==> config.mk <==
export PLATFORM = ihp-sg13g2
export DESIGN_NAME = seq_1011_tx
export DESIGN_NICKNAME = d
export VERILOG_FILES = /design/src/rtl/seq_1011_tx.sv
export SDC_FILE = /design/constraint.sdc
export NUM_CORES = 1
export LEC_CHECK = 0
export BUFFER_PORTS_ARGS = -buffer_cell sg13g2_buf_2
export CAP_MARGIN = 0
export CORE_AREA = 18 18 81 84
export CTS_BUF_LIST = sg13g2_buf_2
export DETAILED_ROUTE_END_ITERATION = 8
export DIE_AREA = 0 0 99 102
export HOLD_SLACK_MARGIN = 0.06
export PLACE_DENSITY = 0.63
export SLEW_MARGIN = 20
export SYNTH_ARGS = -nofsm -noshare
export SYNTH_HDL_FRONTEND = slang
export SYNTH_SLANG_ARGS = --single-unit
==> constraint.sdc <==
create_clock -name clk -period 2.32 [get_ports clk]
set_input_delay 0.58 -clock clk [delete_from_list [all_inputs] [get_ports clk]]
set_output_delay 0.58 -clock clk [all_outputs]
set_load 0.05 [all_outputs]
==> src/rtl/seq_1011_tx.sv <==
// Serial frame transmitter for the 1011-preamble link.
// Each accepted word goes out as: preamble 1011, payload MSB-first, an optional
// even-parity bit, then GAP_BITS idle zeros.
// Define SEQ_TX_PARITY_EN to build the parity bit (PAR state and accumulator).
module seq_1011_tx #(
    parameter int unsigned DATA_W   = 8,
    parameter int unsigned GAP_BITS = 2
) (
    input  logic              clk,
    input  logic              rst,
    input  logic              in_valid,
    input  logic [DATA_W-1:0] in_data,
    output logic              in_ready,
    output logic              x_out,
    output logic              tx_busy,
    output logic              frame_done
);

    localparam int unsigned MaxA = (DATA_W > 4) ? DATA_W : 4;
    localparam int unsigned MaxN = (GAP_BITS > MaxA) ? GAP_BITS : MaxA;
    localparam int unsigned CntW = $clog2(MaxN);

    localparam logic [CntW-1:0] PreLast  = CntW'(3);
    localparam logic [CntW-1:0] DataLast = CntW'(DATA_W - 1);
    localparam logic [CntW-1:0] GapLast  = CntW'(GAP_BITS - 1);
    localparam logic [CntW-1:0] CntOne   = CntW'(1);

    typedef enum logic [2:0] {
        StIdle = 3'd0,
        StPre  = 3'd1,
        StData = 3'd2,
`ifdef SEQ_TX_PARITY_EN
        StPar  = 3'd3,
`endif
        StGap  = 3'd4
    } state_t;

    state_t            r_state;
    state_t            w_state_d;
    logic [CntW-1:0]   r_cnt;
    logic [CntW-1:0]   w_cnt_d;
    logic [DATA_W-1:0] r_shift;
    logic [DATA_W-1:0] w_shift_d;
    logic              r_x_out;
    logic              w_x_d;
    logic              r_done;
    logic              w_done_d;
`ifdef SEQ_TX_PARITY_EN
    logic              r_par;
    logic              w_par_d;
`endif

    // Next-state, counter, shift register and parity accumulator.
    always_comb begin
        w_state_d = r_state;
        w_cnt_d   = r_cnt;
        w_shift_d = r_shift;
`ifdef SEQ_TX_PARITY_EN
        w_par_d   = r_par;
`endif
        case (r_state)
            StIdle: begin
                // in_ready is 1 whenever IDLE and not in reset; reset wins in the register.
                if (in_valid) begin
                    w_state_d = StPre;
                    w_cnt_d   = '0;
                    w_shift_d = in_data;
`ifdef SEQ_TX_PARITY_EN
                    w_par_d   = 1'b0;
`endif
                end
            end
            StPre: begin
                w_cnt_d = r_cnt + CntOne;
                if (r_cnt == PreLast) begin
                    w_state_d = StData;
                    w_cnt_d   = '0;
                end
            end
            StData: begin
                w_shift_d = r_shift << 1;
                w_cnt_d   = r_cnt + CntOne;
`ifdef SEQ_TX_PARITY_EN
                w_par_d   = r_par ^ r_shift[DATA_W-1];
`endif
                if (r_cnt == DataLast) begin
                    w_cnt_d = '0;
`ifdef SEQ_TX_PARITY_EN
                    w_state_d = StPar;
`else
                    w_state_d = StGap;
`endif
                end
            end
`ifdef SEQ_TX_PARITY_EN
            StPar: begin
                w_state_d = StGap;
                w_cnt_d   = '0;
            end
`endif
            StGap: begin
                w_cnt_d = r_cnt + CntOne;
                if (r_cnt == GapLast) begin
                    w_state_d = StIdle;
                    w_cnt_d   = '0;
                end
            end
            default: begin
                w_state_d = StIdle;
                w_cnt_d   = '0;
            end
        endcase
    end

    // Registered outputs are decoded from the next state so they line up with it.
    always_comb begin
        w_x_d    = 1'b0;
        w_done_d = 1'b0;
        case (w_state_d)
            StPre: begin
                // Preamble 1,0,1,1: only position 1 is a zero.
                w_x_d = (w_cnt_d != CntOne);
            end
            StData: begin
                w_x_d = w_shift_d[DATA_W-1];
`ifndef SEQ_TX_PARITY_EN
                w_done_d = (w_cnt_d == DataLast);
`endif
            end
`ifdef SEQ_TX_PARITY_EN
            StPar: begin
                w_x_d    = w_par_d;
                w_done_d = 1'b1;
            end
`endif
            default: begin
                w_x_d    = 1'b0;
                w_done_d = 1'b0;
            end
        endcase
    end

    // State and datapath registers with synchronous active-high reset.
    always_ff @(posedge clk) begin
        if (rst) begin
            r_state <= StIdle;
            r_cnt   <= '0;
            r_shift <= '0;
            r_x_out <= 1'b0;
            r_done  <= 1'b0;
`ifdef SEQ_TX_PARITY_EN
            r_par   <= 1'b0;
`endif
        end else begin
            r_state <= w_state_d;
            r_cnt   <= w_cnt_d;
            r_shift <= w_shift_d;
            r_x_out <= w_x_d;
            r_done  <= w_done_d;
`ifdef SEQ_TX_PARITY_EN
            r_par   <= w_par_d;
`endif
        end
    end

    assign x_out      = r_x_out;
    assign frame_done = r_done;
    assign tx_busy    = (r_state != StIdle);
    // Depends on state and rst only, never on in_valid.
    assign in_ready   = (r_state == StIdle) && !rst;

endmodule

Yosys cells after proc, flatten, opt, wreduce, memory -nomap -nowiden
Index checks and enable logic that the tools add are counted.
- add/sub/neg operators: 1
- eq/ne operators: 11
- multiplexer cells: 13
- bitwise logic cells: 1
- reductions and logical operators: 7
- operator list (operator ; number):
    2-to-1 mux 3 bit ; 8
    one-hot mux 3 bit (4 select lines) ; 2
    one-hot mux 8 bit (2 select lines) ; 1
    == test 3 x 1 -> 1 bit (second input constant) ; 3
    == test 3 x 2 -> 1 bit (second input constant) ; 3
    == test 3 bit (second input constant) ; 3
    2-to-1 mux 8 bit ; 1
    adder 3 x 1 -> 3 bit (second input constant) ; 1
    zero test 3 bit ; 1
    != test 3 x 1 -> 1 bit (second input constant) ; 1
    nonzero test 3 bit ; 1
    != test 2 bit (second input constant) ; 1
    one-hot mux 1 bit (2 select lines) ; 1
    AND reduction 2 bit ; 1
    nonzero test 2 bit ; 1
    OR reduction 2 bit ; 1
    logical AND 1 bit ; 1
    zero test 1 bit ; 1
    inverter 1 bit ; 1
- bits in registers: 16
- input port bits: 11
- output and inout bits: 4
- logic and storage cells: 39

Logic depth before layout (Yosys ltp)
- depth in word-level cells: 6
- gate-level depth with buffers: 7
- gate-level depth less buffers: 5

Least setup slack after synthesis
Ideal clock, no wire load.
- path kind: input-to-output
- start point: input rst
- end point: output in_ready
- arrival: 1.051 ns
- data required time: 1.740 ns
- slack: 0.689 ns
- stages on the path: 2
- path buffers: 1
- cells stage by stage: buf_1 > nor2_1
- cells in the longest elaborated chain, start to end: 2
- RTL lines (what ; line ; RTL):
    from (decl) ; 10 ; input logic rst,
    zero test 1 bit ; 170 ; assign in_ready = (r_state == StIdle) && !rst;
    logical AND 1 bit ; 170 ;
    to (decl) ; 13 ; output logic in_ready,
No other way between the ends.

Worst setup path in the final report
Ends and elaborated chain as after synthesis.

==> flow_metrics.tcl <==
set metrics [dict create \
    ys_warn_count 1 \
    hold_viol_final 0 \
    fp-row-count 17 \
    io_buffers 14 \
    die_w_um 99 \
    finalWirelength_um 2670 \
    maxSlewViolCount 0 \
    clk_pin_slew_ns 0.05 \
    crit_arrival_ns 0.90 \
    drive_gt1_frac 0.163 \
    viasPerCell 5.68 \
    holdBufCountCts 0 \
    floorplan.die_area_um2 10100 \
    tns_ns 0 \
    end_kind "output port" \
    worst_pin_slew_ns 0.350 \
    setup_viol 0 \
    cts_tree "done" \
    slowest_delay_ns 0.15 \
    drv_fanout 0 \
    final.setup_skew_ns 0.00802 \
    relSlewSlack 0.860 \
    syn_inst 104 \
    grt_overflow 0 \
    power_mw 0.542 \
    cp.required_ns 1.74 \
    fp.dieH_um 102 \
    finalCritPeriodShare 0.638 \
    crit_chain "buf_2, nor2_1, buf_2" \
    crit_family "buffers and inverters" \
    min_path_type "flop to flop" \
    synth-seq-cells 16 \
    dr.pass1.iters 4 \
    routabilityCongestion 0.480 \
    coreArea_um2 4010 \
    path_common_cell "buf_2" \
    io_pins 15 \
    cts.sinks 16 \
    start_util 0.423 \
    drc 0 \
    taps 0 \
    htree_num_levels 2 \
    cts_buffer_depth 2 \
    cts-buffers-inserted 5 \
    dr.first_iter.drc_count 79 \
    grt_usage 0.0411 \
    final_net_count 148 \
    p_leak_nw 138 \
    start_kind "primary input" \
    cts_setup_buffers 0 \
    wl_per_cell_um 19.8 \
    crit_type "primary input to output port" \
    final_cell_area_um2 1880 \
    place_area_um2 1840 \
    drv.max_cap_violation_count 0 \
    dp.final_hpwl_um 2100 \
    syn_avg_cell_area_um2 16.3 \
    grt_max_degree 9 \
    grt_pass1_vias 777 \
    r2r_setup_slack_ns 1.06 \
    period_needed_ns 1.48 \
    path_buf_inv 2 \
    rsz0062_at_grt "false" \
    synth_seq_area_share 0.463 \
    antenna_found_initial 0 \
    grt_pass1_wl_um 4470 \
    area_growth_pct 11.0 \
    clock_latency_ns 0.18 \
    power.density_nw_per_um2 288 \
    antennaDiodeCount 0 \
    ctsResizeCount 0 \
    max_freq_mhz 676 \
    cp_max_fo 8 \
    synth_cell_types 32 \
    via_count 767 \
    outcome "finished, final reports clean" \
    cp_slowest_cell "buf_2" \
    synthesis.area_um2 1690 \
    peakVddDrop_v 0.00159 \
    ant_nets 0 \
    clock_tree.root_cell "buf_2" \
]
[where the power goes]
part	switching, mW	internal (mW)
combinational	0.0308	0.0191
clock	0.0579	0.0426
sequential	0.00503	0.386
[cell usage in the layout (no fill, tap or decap), types with 6 or more instances in the layout]
master / count
buf_2: 19
dfrbpq_1: 16
tiehi: 16
nor2_1: 9
a22oi_1: 9
a21oi_1: 8
nand2_1: 7
nor2b_1: 6
nand3_1: 6
buf_1: 6
[cell type report]
cell class	instances	area, um^2
fillers	250	2130
flip-flops and latches	16	784
multi-input cells	76	755
repair buffers	20	171
tie cells	16	116
clock buffers	5	45.4
inverters	2	10.9
[tightest hold or removal path, cell delays in order (launching register included)]
cell and delay, ns:
dfrbpq_1 0.19, nand2_1 0.03, a21oi_1 0.05
[sequential cells by signal, indices dropped and copies added (netlist names)]
signal / cells
r_cnt: 3
x_out: 1
r_state: 3
frame_done: 1
r_shift: 8
[metal layers]
layer	track usage	routed length (um)	vias up
Metal1	-	-	424
Metal2	0.104	1500	331
Metal3	0.0643	1130	12
Metal4	0	37	0
Metal5	0	0	-
[stage by stage]
stage          hold WS [ns]   util  std cells  worst slack, ns
6_report              0.307  0.469        135            0.840
5_1_grt               0.331  0.469        135            0.768
4_1_cts               0.309  0.469        135            0.832
3_5_place_dp          0.293  0.458        130            0.832
3_3_place_gp          0.287  0.458        130            0.842
2_1_floorplan         0.272      -        119            0.689
[cell usage after synthesis (all sizes together)]
| master | n | area (um^2) |
|---|---|---|
| buf | 9 | 138 |
| nand4 | 1 | 10.9 |
| nand2b | 3 | 27.2 |
| a21oi | 8 | 72.6 |
| xor2 | 2 | 29.0 |
| a22oi | 9 | 97.6 |
| nor4 | 1 | 10.9 |
| inv | 2 | 10.9 |
| a221oi | 2 | 29.0 |
| a21o | 1 | 12.7 |
| or4 | 2 | 29.0 |
| nand2 | 8 | 61.7 |
| tiehi | 1 | 7.26 |
| nand3 | 6 | 54.4 |
| nor2b | 7 | 67.1 |
| dfrbpq | 16 | 784 |
| nor2 | 9 | 65.3 |
| xnor2 | 1 | 14.5 |
| nor3 | 4 | 43.5 |
| and3 | 1 | 12.7 |
| o21ai | 3 | 27.2 |
| and2 | 2 | 18.1 |
| and4 | 1 | 14.5 |
| or2 | 2 | 18.1 |
| nand3b | 3 | 38.1 |
[logic make-up after synthesis]
kind of cell,share of synthesized area
simple gates,0.278
compound gates,0.141
flops,0.463
buf+inv,0.0878
xor+xnor,0.0257
other cells,0.00428
[path summary, 6_finish.rpt]
kind | from | end | depth (start not counted)
setup reg to reg | r_state[2] | x_out | 6
hold / removal | r_shift[2] | r_shift[2] | 2
hold reg to reg | r_shift[2] | r_shift[2] | 2
setup / recovery | rst | in_ready | 3
No activity file was read; power rests on OpenSTA's default activity.
